--- src/rtl/axi_addr_arb_pkg.sv ---
// Shared types and constants for the AXI address-channel arbiter.
// Latency: none (declarations only).
// Backpressure: none (declarations only).
package axi_addr_arb_pkg;

    localparam int LEN_W  = 9;   // burst length in beats, 1..256 legal
    localparam int SIZE_W = 8;   // bytes per beat, 1..128 legal

    typedef enum logic [1:0] {
        ARB_IDLE    = 2'd0,
        ARB_ISSUE   = 2'd1,
        ARB_RELEASE = 2'd2
    } arb_state_t;

    // Burst descriptor captured from the winning requester at grant time.
    typedef struct packed {
        logic [LEN_W-1:0]  len;
        logic [SIZE_W-1:0] size;
        logic              incr;
    } burst_t;

    // Next index in a ring of n entries.
    function automatic int wrap_inc(input int idx, input int n);
        return (idx + 1 >= n) ? 0 : idx + 1;
    endfunction

endpackage

--- src/rtl/axi_addr_rr_picker.sv ---
// Picks the first asserted request scanning upward (with wrap) from a start index.
// Latency: purely combinational.
// Backpressure: none; the caller decides when the result is consumed.
//
// Ports:
//   req        in   NUM_REQ   pending request vector
//   start      in   ID_W      index where the scan begins
//   any        out  1         at least one request pending
//   win_idx    out  ID_W      index of the winner (0 when any=0)
//   win_onehot out  NUM_REQ   one-hot winner (all zero when any=0)
module axi_addr_rr_picker
    import axi_addr_arb_pkg::*;
#(
    parameter int NUM_REQ = 4,
    parameter int ID_W    = $clog2(NUM_REQ)
) (
    input  logic [NUM_REQ-1:0] req,
    input  logic [ID_W-1:0]    start,
    output logic               any,
    output logic [ID_W-1:0]    win_idx,
    output logic [NUM_REQ-1:0] win_onehot
);

    always_comb begin : pick
        int   j;
        logic found;
        j          = 0;
        found      = 1'b0;
        win_idx    = '0;
        win_onehot = '0;
        for (int k = 0; k < NUM_REQ; k++) begin
            j = (int'(start) + k) % NUM_REQ;
            if (!found && req[j]) begin
                found         = 1'b1;
                win_idx       = ID_W'(j);
                win_onehot[j] = 1'b1;
            end
        end
        any = found;
    end

endmodule

--- src/rtl/axi_addr_channel_arbiter.sv ---
// Shares one AXI address go/done channel among NUM_REQ requesters; one burst in flight at a time.
// Latency: req_valid in IDLE -> ch_go next cycle; ch_done -> req_done next cycle; >=2 cycles between grants.
// Backpressure: requesters hold req_valid until req_done; a high ch_done (stale or current) blocks new grants.
//
// Build option: define AXI_ADDR_ARB_RR_EN for round-robin arbitration; otherwise fixed priority (index 0 highest).
//
// Ports:
//   clk, resetn                     clock, synchronous active-low reset
//   req_valid/addr/len/size/incr    per-requester request, packed slice i = requester i
//   req_done, req_error             one-cycle completion pulse to the winner, with channel error status
//   busy, grant_id                  transaction in flight, current/last granted index
//   ch_go/address/burst_length/burst_size/increment   registered command to the channel
//   ch_done, ch_error               channel completion and error
module axi_addr_channel_arbiter
    import axi_addr_arb_pkg::*;
#(
    parameter int NUM_REQ = 4,
    parameter int ADDR_W  = 32,
    parameter int ID_W    = $clog2(NUM_REQ)
) (
    input  logic                      clk,
    input  logic                      resetn,
    input  logic [NUM_REQ-1:0]        req_valid,
    input  logic [NUM_REQ*ADDR_W-1:0] req_addr,
    input  logic [NUM_REQ*LEN_W-1:0]  req_len,
    input  logic [NUM_REQ*SIZE_W-1:0] req_size,
    input  logic [NUM_REQ-1:0]        req_incr,
    output logic [NUM_REQ-1:0]        req_done,
    output logic                      req_error,
    output logic                      busy,
    output logic [ID_W-1:0]           grant_id,
    output logic                      ch_go,
    output logic [ADDR_W-1:0]         ch_address,
    output logic [LEN_W-1:0]          ch_burst_length,
    output logic [SIZE_W-1:0]         ch_burst_size,
    output logic                      ch_increment,
    input  logic                      ch_done,
    input  logic                      ch_error
);

    arb_state_t          state_q, state_d;
    logic                go_q, go_d;
    logic [ADDR_W-1:0]   addr_q, addr_d;
    burst_t              burst_q, burst_d;
    logic [ID_W-1:0]     gid_q, gid_d;
    logic [NUM_REQ-1:0]  oh_q, oh_d;
    logic [NUM_REQ-1:0]  done_q, done_d;
    logic                err_q, err_d;
    logic                busy_q, busy_d;

    // Unpack the flat request buses so the winner can be indexed directly.
    logic [ADDR_W-1:0] addr_a  [NUM_REQ];
    burst_t            burst_a [NUM_REQ];

    for (genvar i = 0; i < NUM_REQ; i++) begin : g_unpack
        assign addr_a[i]  = req_addr[i*ADDR_W +: ADDR_W];
        assign burst_a[i] = {req_len[i*LEN_W +: LEN_W], req_size[i*SIZE_W +: SIZE_W], req_incr[i]};
    end

    logic [ID_W-1:0] pick_start;

`ifdef AXI_ADDR_ARB_RR_EN
    logic [ID_W-1:0] rr_ptr_q, rr_ptr_d;
    assign pick_start = rr_ptr_q;
`else
    assign pick_start = '0;
`endif

    logic               pick_any;
    logic [ID_W-1:0]    pick_idx;
    logic [NUM_REQ-1:0] pick_oh;

    axi_addr_rr_picker #(
        .NUM_REQ (NUM_REQ),
        .ID_W    (ID_W)
    ) u_picker (
        .req        (req_valid),
        .start      (pick_start),
        .any        (pick_any),
        .win_idx    (pick_idx),
        .win_onehot (pick_oh)
    );

    always_comb begin
        state_d = state_q;
        go_d    = go_q;
        addr_d  = addr_q;
        burst_d = burst_q;
        gid_d   = gid_q;
        oh_d    = oh_q;
        done_d  = '0;
        err_d   = 1'b0;
`ifdef AXI_ADDR_ARB_RR_EN
        rr_ptr_d = rr_ptr_q;
`endif
        case (state_q)
            ARB_IDLE: begin
                // A done still high from the previous burst must fall before the next go.
                if (pick_any && !ch_done) begin
                    addr_d  = addr_a[pick_idx];
                    burst_d = burst_a[pick_idx];
                    gid_d   = pick_idx;
                    oh_d    = pick_oh;
                    go_d    = 1'b1;
                    state_d = ARB_ISSUE;
                end
            end
            ARB_ISSUE: begin
                // Fields stay latched; requester changes are ignored until completion.
                if (ch_done) begin
                    go_d    = 1'b0;
                    done_d  = oh_q;
                    err_d   = ch_error;
`ifdef AXI_ADDR_ARB_RR_EN
                    rr_ptr_d = ID_W'(wrap_inc(int'(gid_q), NUM_REQ));
`endif
                    state_d = ARB_RELEASE;
                end
            end
            ARB_RELEASE: begin
                if (!ch_done) begin
                    state_d = ARB_IDLE;
                end
            end
            default: begin
                state_d = ARB_IDLE;
                go_d    = 1'b0;
            end
        endcase
        busy_d = (state_d != ARB_IDLE);
    end

    always_ff @(posedge clk) begin
        if (!resetn) begin
            state_q <= ARB_IDLE;
            go_q    <= 1'b0;
            addr_q  <= '0;
            burst_q <= '0;
            gid_q   <= '0;
            oh_q    <= '0;
            done_q  <= '0;
            err_q   <= 1'b0;
            busy_q  <= 1'b0;
`ifdef AXI_ADDR_ARB_RR_EN
            rr_ptr_q <= '0;
`endif
        end else begin
            state_q <= state_d;
            go_q    <= go_d;
            addr_q  <= addr_d;
            burst_q <= burst_d;
            gid_q   <= gid_d;
            oh_q    <= oh_d;
            done_q  <= done_d;
            err_q   <= err_d;
            busy_q  <= busy_d;
`ifdef AXI_ADDR_ARB_RR_EN
            rr_ptr_q <= rr_ptr_d;
`endif
        end
    end

    assign ch_go           = go_q;
    assign ch_address      = addr_q;
    assign ch_burst_length = burst_q.len;
    assign ch_burst_size   = burst_q.size;
    assign ch_increment    = burst_q.incr;
    assign req_done        = done_q;
    assign req_error       = err_q;
    assign busy            = busy_q;
    assign grant_id        = gid_q;

endmodule
--- config.mk ---
export PLATFORM = asap7
export DESIGN_NAME = axi_addr_channel_arbiter
export DESIGN_NICKNAME = d
export VERILOG_FILES = /design/src/rtl/axi_addr_arb_pkg.sv /design/src/rtl/axi_addr_rr_picker.sv /design/src/rtl/axi_addr_channel_arbiter.sv
export SDC_FILE = /design/constraint.sdc
export NUM_CORES = 1
export LEC_CHECK = 0
export ABC_AREA = 1
export BUFFER_PORTS_ARGS = -buffer_cell BUFx4_ASAP7_75t_R
export CORE_UTILIZATION = 35
export CORNER = BC
export DETAILED_ROUTE_END_ITERATION = 12
export GPL_TIMING_DRIVEN = 0
export PLACE_DENSITY_LB_ADDON = 0.1
export SYNTH_ARGS = -nofsm -noshare
export SYNTH_HDL_FRONTEND = slang
export SYNTH_SLANG_ARGS = --single-unit
--- constraint.sdc ---
# times in ps, capacitances in fF
create_clock -name clk -period 230 [get_ports clk]
set_input_delay 0 -clock clk [delete_from_list [all_inputs] [get_ports clk]]
set_output_delay 0 -clock clk [all_outputs]
set_load 10 [all_outputs]
==> results of run 1 <==
through the flow:
stage / cells / TNS [ps] / utilization (%) / instance area (µm²)
after CTS: 1282 / 0 / 59.24 / 123.6
final: 1378 / 0 / 62.66 / 130.7
after global routing: 1378 / -0.2921 / 62.66 / 130.7
after detailed placement: 1052 / 0 / 50.30 / 104.9
after global placement: 1052 / 0 / 50.30 / 104.9
after floorplan: 680 / 0 / - / 74.71
area by class of cell:
class	count	area share, %
Buffer	44	2.844
Clock buffer	14	2.220
Clock inverter	2	0.1115
Inverter	106	3.591
Multi-Input combinational cell	465	36.32
Sequential cell	65	14.50
Tap cell	106	2.364
Timing Repair Buffer	576	38.05
cell usage after synthesis, drive strengths merged:
library cell / instances
OR2: 1
NAND2: 165
AOI211: 1
OA211: 1
OAI22: 17
NOR3: 1
AND2: 63
BUF: 44
AOI221: 1
AND3: 8
NAND3: 26
NOR2: 29
INV: 106
AOI21: 79
DFFHQN: 65
OAI21: 25
AND5: 5
AO21: 30
OA21: 13
layer usage:
| metal | part of all wire [%] | track usage [%] | routed length [µm] | vias to the layer above |
|---|---|---|---|---|
| M6 | 0 | 0 | 0 | 0 |
| M1 | - | - | - | 3305 |
| M3 | 46 | 19.58 | 1090 | 411 |
| M5 | 8.7 | 5.695 | 205 | 2 |
| M7 | 0 | 0 | 0 | - |
| M2 | 36 | 20.10 | 843 | 3787 |
| M4 | 9.0 | 5.121 | 211 | 181 |
cells by family (layout without fill, tap and decap cells):
| family | count (synthesis) | count (layout) | share of synthesized area, % |
|---|---|---|---|
| AND/OR/NAND/NOR | 298 | 298 | 37.96 |
| AO/OA/AOI/OAI | 167 | 167 | 25.51 |
| buffers and inverters | 150 | 742 | 11.16 |
| flip-flops | 65 | 65 | 25.37 |
how the worst max path moves through the flow:
stage | from | end | slack [ps] | cells past startpoint
4_1_cts | state_q[1] | ch_burst_length[5] | 3 | 10
3_5_place_dp | state_q[1] | ch_burst_length[5] | 25 | 8
2_1_floorplan | state_q[1] | ch_address[29] | 47 | 8
3_3_place_gp | state_q[1] | ch_burst_length[4] | 25 | 8
6_report | state_q[1] | ch_address[31] | 10 | 10
5_1_grt | state_q[1] | ch_address[24] | -0.3 | 9
worst max-delay path: cells and delay by family (launching register included):
| kind | cells | cell delay [ps] |
|---|---|---|
| flip-flops | 1 | 37 |
| buffers and inverters | 5 | 97 |
| AND/OR/NAND/NOR | 3 | 52 |
| AO/OA/AOI/OAI | 2 | 23 |
timing repair:
item | CTS | global route
endpoints found under the hold margin | 63 | 50
endpoints found under the setup margin | 0 | 35
hold buffers | 214 | 96
resized for setup | 0 | 5
where the power goes:
| part | internal (mW) | switching, mW |
|---|---|---|
| Combinational | 0.410 | 0.412 |
| Sequential | 0.478 | 0.0189 |
| Clock | 0.357 | 0.178 |
state kept, by name, indices dropped and copies added, names as in the netlist:
name and flops:
oh_q 4, ch_burst_length 9, grant_id 2, ch_go 1, ch_address 32, state_q 2, ch_burst_size 8, req_done 4
busy 1, req_error 1, ch_increment 1
==> run metrics, run 1 <==
RSZ-0062 raised after global routing true; Post-Syn Instances 680; clock transition time at the flip-flop clock pins of the worst setup and hold paths 17 ps; number of rows created at floorplan 53; leakage power summed over all cells 86.99 nW; hold path start resetn; I/O pin count 267; Post-Synthesis Net Count 888; clock insertion delay at the later pin of the skew report 47 ps; clock buffer depth 2; crit share post-route 95.74%; overall die width between 15 and 20 µm; Post-Syn Area roughly 75 µm²; R2R depth 10; share of post-route cells with drive strength above 1 between 50 and 60%; final-report setup violation count 0; worst slack at placement about 25 ps; largest net degree at the start of global routing 13; first-pass GRT wire length 3593 µm; CP max stage cell DFFHQNx1; gpl congestion ~0.56; aggregate global-route resource usage 10.25%; post-synthesis sequential area ratio 25.37%; post-CTS setup-driven buffer insertion count 0; clock root buffer master BUFx4; Yosys warning total 1; vias after detailed routing between 7,000 and 8,000; Worst Hold Depth 4; number of routed nets with antenna violations 0; Synth area leader DFFHQNx1; Data arrival, critical path 261 ps; worst min path class primary input to flop; largest clock skew in the final design 1.849 ps; worst-case register-to-register setup slack 10 ps; number of remaining DRC errors 0; DR pass1 iterations 3; run status finished, final reports clean; endpoint of the worst hold-timing path oh_q[2]; most frequent CP cell BUFx2; CTS sink count 65; register area 18.95 µm²; commonest non-fill, non-tap cell in the layout BUFx2; setup slack of the critical path after layout ~9.8 ps; leading post-synthesis cells by cell area DFFHQNx1 25%, NAND2x1 19%, AOI21x1 12%; number of max-slew violations in the final report 0; Yosys cell types 26; total wirelength of the detailed-routed design 2351 µm; number of nets in the layout around 1,500; total count of hold-check failures in the final report 0; CTS tree done; #FFs+latches synth 65; areal power density over the cells 14,170 mW/mm²; Port Buf Inserts 266; Initial Utilization 35.81%; leftover overflow at the end of global routing 0; WP data required 271 ps; peak fanout along the critical path 10; Die Outline Area roughly 280 µm²; CTS Buf Count 9; via density per instance 5.578; Post-Route Hold Slack around 3.1 ps; area of the core 208.6 µm²; chip height 16.61 µm; fmax 4.542 GHz; Inserted Diodes 0; worst path cell trace BUFx2 -> AND3x1 -> NAND2x2 -> BUFx3 -> BUFx4f -> AOI21x1 -> OAI21x1 -> BUFx2 -> NOR2x1 -> BUFx2; highest-count cells in the layout ignoring fill and taps 333 x BUFx2, 275 x BUFx4, 164 x NAND2x1; placed wire-length estimate about 1800 µm; area fraction of the dominant cell type after synthesis 25.37%; layout filler cell count 1,221; worst max-slew margin expressed relative to the limit 70.17%; CTS HTree Levels 3; longest individual stage delay on the worst path 37 ps; min Tclk post-route approximately 220 ps; category of the most critical setup path flop to flop; 1st-iter DRT viols 71; post-DR wirelength/cell 1.706 µm; vias in the first global route 7,508; area added between synthesis and finish 74.98%; max-capacitance violation count 0; worst flop-to-flop path endpoint ch_address[31]; Total Power 1.853 mW; Peak VDD IR 6.635 mV; Worst Tran Pin Value 95.46 ps; area taken by multi-input logic gates 47.47 µm²; Syn Area/Cell 0.1099 µm²; r2r startpoint state_q[1]; crit path capture type flop; crit start category flop
Note: power is estimated with default switching activity, not from simulation.
==> run 2: changes to the inputs <==
--- a/config.mk
+++ b/config.mk
@@ -6,12 +6,14 @@
 export NUM_CORES = 1
 export LEC_CHECK = 0
 export ABC_AREA = 1
+export ABC_CLOCK_PERIOD_IN_PS = 230
 export BUFFER_PORTS_ARGS = -buffer_cell BUFx4_ASAP7_75t_R
-export CORE_UTILIZATION = 35
+export CORE_UTILIZATION = 40
 export CORNER = BC
 export DETAILED_ROUTE_END_ITERATION = 12
 export GPL_TIMING_DRIVEN = 0
 export PLACE_DENSITY_LB_ADDON = 0.1
+export SLEW_MARGIN = 10
 export SYNTH_ARGS = -nofsm -noshare
 export SYNTH_HDL_FRONTEND = slang
 export SYNTH_SLANG_ARGS = --single-unit
==> run 2 against run 1 <==
Net effect: first-iteration DRC count shrank 28%; wire length shrank 0.55%; clock skew grew 0.60 ps; sequential power is essentially flat; power shrank 5.8%.
==> run metrics, run 2 (synthesized netlist as in run 1, its figures left out) <==
overall die width around 16 µm; clock insertion delay at the later pin of the skew report 47 ps; endpoint of the worst hold-timing path oh_q[3]; crit path capture type flop; critical path launch point state_q[1]; Initial Utilization 40.67%; area added between synthesis and finish 73.77%; utilization of the core after routing a little over two thirds; worst min path class primary input to flop; areal power density over the cells 13,440 mW/mm²; crit start category flop; CTS sink count 65; number of max-slew violations in the final report 0; clock root buffer master BUFx4; DR pass1 iterations 3; CTS tree done; largest clock skew in the final design 2.444 ps; CTS Buf Count 9; placed wire-length estimate between 1500 and 2000 µm; placed cell count 1,046; total wirelength of the detailed-routed design 2338 µm; gpl congestion 0.5675; clock buffer depth 2; post-CTS setup-driven buffer insertion count 0; commonest non-fill, non-tap cell in the layout BUFx2; leakage power summed over all cells approximately 86 nW; CP max stage cell DFFHQNx1; final-report setup violation count 0; share of post-route cells with drive strength above 1 a little under three fifths; M3 routed wirelength around 1100 µm; largest net degree at the start of global routing 13; Inserted Diodes 0; area of the core 183.7 µm²; worst max-slew margin expressed relative to the limit 73.61%; Die Outline Area 245.4 µm²; vias after detailed routing ~7,800; post-route insts no fill 1,373; setup slack of the critical path after layout 10.75 ps; chip height 15.67 µm; highest-count cells in the layout ignoring fill and taps 335 x BUFx2, 275 x BUFx4, 164 x NAND2x1; post-DR wirelength/cell 1.703 µm; CTS HTree Levels 3; R2R depth 10; Worst Tran Pin Value 84.45 ps; via density per instance ~5.7; total count of hold-check failures in the final report 0; r2r startpoint state_q[1]; worst flop-to-flop path endpoint ch_address[19]; RSZ-0062 raised after global routing false; Total Power 1.745 mW; WP data required about 270 ps; most frequent CP cell BUFx2; aggregate global-route resource usage between 10 and 15%; Peak VDD IR ~7.0 mV; category of the most critical setup path flop to flop; fmax 4.561 GHz; worst path cell trace BUFx2 -> AND3x1 -> NAND2x2 -> NOR2x1 -> BUFx3 -> NAND2x1 -> OAI21x1 -> BUFx2 -> NOR2x1 -> BUFx2; vias in the first global route 7,485; I/O pin count 267; peak fanout along the critical path 10; 1st-iter DRT viols about 50; run status finished, final reports clean; Data arrival, critical path 260 ps; Port Buf Inserts between 200 and 300; max reg flops 32; max-capacitance violation count 0; Worst Hold Depth 5; min Tclk post-route 219.2 ps; leftover overflow at the end of global routing 0; hold path start req_valid[2]; worst-case register-to-register setup slack 11 ps; WL M4 227 µm; Final TNS setup 0 ps; longest individual stage delay on the worst path 35 ps; clock transition time at the flip-flop clock pins of the worst setup and hold paths 17 ps; crit share post-route approximately 95%; length of routed wiring on M2 828 µm; number of rows created at floorplan 50; first-pass GRT wire length 3532 µm; number of routed nets with antenna violations 0; number of remaining DRC errors 0; worst slack at placement 25.73 ps; number of nets in the layout 1,476
run 2: cell type report:
type	instances	area, µm²
Buffer	43	3.601
Clock buffer	12	2.027
Clock inverter	4	0.3208
Fill cell	1042	53.89
Inverter	106	4.695
Multi-Input combinational cell	465	47.41
Sequential cell	65	18.95
Tap cell	100	2.916
Timing Repair Buffer	578	49.89
run 2: per-layer routing:
metal  track usage [%]  vias to the layer above  share of wire, %
M1                   -                     3307                 -
M2               22.97                     3879                35
M3               22.18                      413                48
M4               5.281                      166               9.7
M5               5.005                        0               7.2
M6                   0                        0                 0
M7                   0                        -                 0
run 2: worst max-delay path: cells and delay by family, from the launching register on:
kind                   cells  cell delay, ps
AND/OR/NAND/NOR            5              85
buffers and inverters      4              78
flip-flops                 1              35
AO/OA/AOI/OAI              1               8
run 2: metrics by stage:
step	area [µm²]	hold WS, ps
6_report	129.8	2.549
5_1_grt	129.8	0.9824
4_1_cts	122.6	-9.403
3_5_place_dp	104.8	24.46
3_3_place_gp	104.8	24.61
2_1_floorplan	74.71	4.791
run 2: worst max path at each step:
stage                             to  slack [ps]  cells past startpoint
finish                ch_address[19]          11                     10
global route          ch_address[14]         0.6                     10
CTS                   ch_address[24]           6                      9
detailed placement  ch_burst_size[0]          26                      7
global placement    ch_burst_size[0]          27                      7
floorplan             ch_address[29]          47                      8
run 2: timing repair:
item,CTS,global route
endpoints found under the setup margin,0,23
hold buffers,213,99
hold endpoints to repair,62,51
gates resized for setup,0,3
run 2: power breakdown:
part | leakage, nW | internal, mW | switching (mW)
logic | 73.6 | 0.409 | 0.412
registers | 10.5 | 0.478 | 0.0189
clock network | 2.05 | 0.248 | 0.179
==> run 3: changes to the inputs <==
--- a/config.mk
+++ b/config.mk
@@ -8,7 +8,9 @@
 export ABC_AREA = 1
 export ABC_CLOCK_PERIOD_IN_PS = 230
 export BUFFER_PORTS_ARGS = -buffer_cell BUFx4_ASAP7_75t_R
-export CORE_UTILIZATION = 40
+export CELL_PAD_IN_SITES_DETAIL_PLACEMENT = 1
+export CELL_PAD_IN_SITES_GLOBAL_PLACEMENT = 2
+export CORE_UTILIZATION = 28
 export CORNER = BC
 export DETAILED_ROUTE_END_ITERATION = 12
 export GPL_TIMING_DRIVEN = 0
==> run 3 against run 2 <==
Net effect: combinational power is essentially flat; clock-buffer cell count grew 1; via count shrank 0.24%; sequential power is essentially flat; clock power shrank 6.3%; power shrank 1.6%; flip-flop and latch count is the same; wire length grew 12%; cell area shrank 0.17%; core utilization shrank 22 points; final cell count grew 0.80%; critical endpoint is now ch_burst_length[5].
==> run metrics, run 3 (synthesized netlist as in run 1, its figures left out) <==
run status finished, final reports clean; areal power density over the cells approximately 13,000 mW/mm²; vias in the first global route a little over 8,000; area of the core 264.2 µm²; clock insertion delay at the later pin of the skew report 47 ps; number of max-slew violations in the final report 0; chip height 18.33 µm; placement-stage cell area approximately 110 µm²; I/O pin count between 200 and 300; gpl congestion 0.5430; 1st-iter DRT viols 42; hold path start req_addr[102]; crit share post-route 96.46%; post-CTS setup-driven buffer insertion count 0; largest net degree at the start of global routing 12; highest-count cells in the layout ignoring fill and taps 326 x BUFx2, 275 x BUFx4, 164 x NAND2x1; Worst Tran Pin Value approximately 87 ps; Total Power 1.718 mW; max reg flops 32; Port Buf Inserts 266; worst-case register-to-register setup slack 8 ps; design area approximately 130 µm²; max-capacitance violation count 0; Initial Utilization 28.28%; WP data required 270 ps; Inserted Diodes 0; post-DR wirelength/cell 1.889 µm; WL M4 192 µm; worst max-slew margin expressed relative to the limit 72.75%; area added between synthesis and finish 73.48%; crit path capture type flop; register area about 19 µm²; placed wire-length estimate around 2000 µm; worst min path class primary input to flop; Worst Hold Depth 6; number of routed nets with antenna violations 0; crit start category flop; Data arrival, critical path 261 ps; clock transition time at the flip-flop clock pins of the worst setup and hold paths 17 ps; share of post-route cells with drive strength above 1 a little under three fifths; commonest non-fill, non-tap cell in the layout BUFx2; CTS HTree Levels 3; via density per instance 5.597; Die Outline Area 336.1 µm²; length of routed wiring on M2 1021 µm; Final TNS setup 0 ps; final-report setup violation count 0; leftover overflow at the end of global routing 0; area taken by multi-input logic gates 47.41 µm²; r2r startpoint state_q[1]; total count of hold-check failures in the final report 0; clock buffer depth 2; number of rows created at floorplan 60; clock root buffer master BUFx4; first-pass GRT wire length 3984 µm; aggregate global-route resource usage a little under a tenth; fmax 4.507 GHz; CTS Buf Count 9; Peak VDD IR 3.815 mV; R2R depth 10; vias after detailed routing ~7,700; CTS sink count 65; layout filler cell count ~2,000; number of nets in the layout 1,468; overall die width 18.33 µm; CTS tree done; endpoint of the worst hold-timing path ch_address[6]; number of remaining DRC errors 0; category of the most critical setup path flop to flop; largest clock skew in the final design 1.958 ps; RSZ-0062 raised after global routing false; M3 routed wirelength roughly 1200 µm; DR pass1 iterations 4; leakage power summed over all cells ~86 nW; worst flop-to-flop path endpoint ch_burst_length[5]; min Tclk post-route ~220 ps; total wirelength of the detailed-routed design between 2000 and 3000 µm; peak fanout along the critical path 10
## run 3: layer usage
layer,up-vias,share of wire (%),global-route usage (%)
M1,3290,-,-
M2,3937,39,19.60
M3,370,47,18.68
M4,149,7.3,3.148
M5,0,6.2,4.035
M6,0,0,0
M7,-,0,0
## run 3: worst max-delay path: stages (launching register included)
cell and delay (ps):
DFFHQNx1 36, BUFx2 22, AND3x1 28, NAND2x2 16
BUFx3 23, BUFx3 26, AOI21x1 14, OAI21x1 10
BUFx2 15, NOR2x1 7, BUFx2 13
## run 3: how the worst max path moves through the flow
stage / startpoint / to / cells past startpoint
floorplan: state_q[1] / ch_address[29] / 8
global placement: state_q[1] / ch_burst_length[4] / 8
detailed placement: state_q[1] / ch_burst_length[5] / 8
CTS: state_q[1] / ch_burst_length[5] / 10
global route: state_q[1] / ch_burst_length[5] / 10
finish: state_q[1] / ch_burst_length[5] / 10
## run 3: final cells by class
cell class                      instances  share of cell area, %
Timing Repair Buffer                  569                  37.99
Sequential cell                        65                  14.62
Clock inverter                          2                 0.1350
Buffer                                 44                  2.846
Multi-Input combinational cell        465                  36.58
Clock buffer                           13                  1.496
Tap cell                              120                  2.700
Inverter                              106                  3.622
## run 3: power breakdown
part	total [mW]	leakage (nW)	switching, mW	internal (mW)
clock network	0.400	1.82	0.174	0.225
registers	0.497	10.5	0.0193	0.478
logic	0.821	73.3	0.414	0.407
## run 3: stage by stage
stage | cells | worst slack [ps] | util [%] | hold slack (ps)
6_report | 1384 | 8.143 | 49.06 | 0.5874
5_1_grt | 1384 | 1.225 | 49.06 | 0.07459
4_1_cts | 1299 | 4.703 | 46.69 | -6.281
3_5_place_dp | 1066 | 25.04 | 39.88 | 24.62
3_3_place_gp | 1066 | 25.28 | 39.88 | 24.59
2_1_floorplan | 680 | 46.62 | - | 4.791
## run 3: what timing repair did
action / 4_1_cts / 5_1_grt
endpoints found under the hold margin: 61 / 45
hold buffers: 218 / 85
endpoints found under the setup margin: 0 / 13
gates resized for setup: 0 / 3
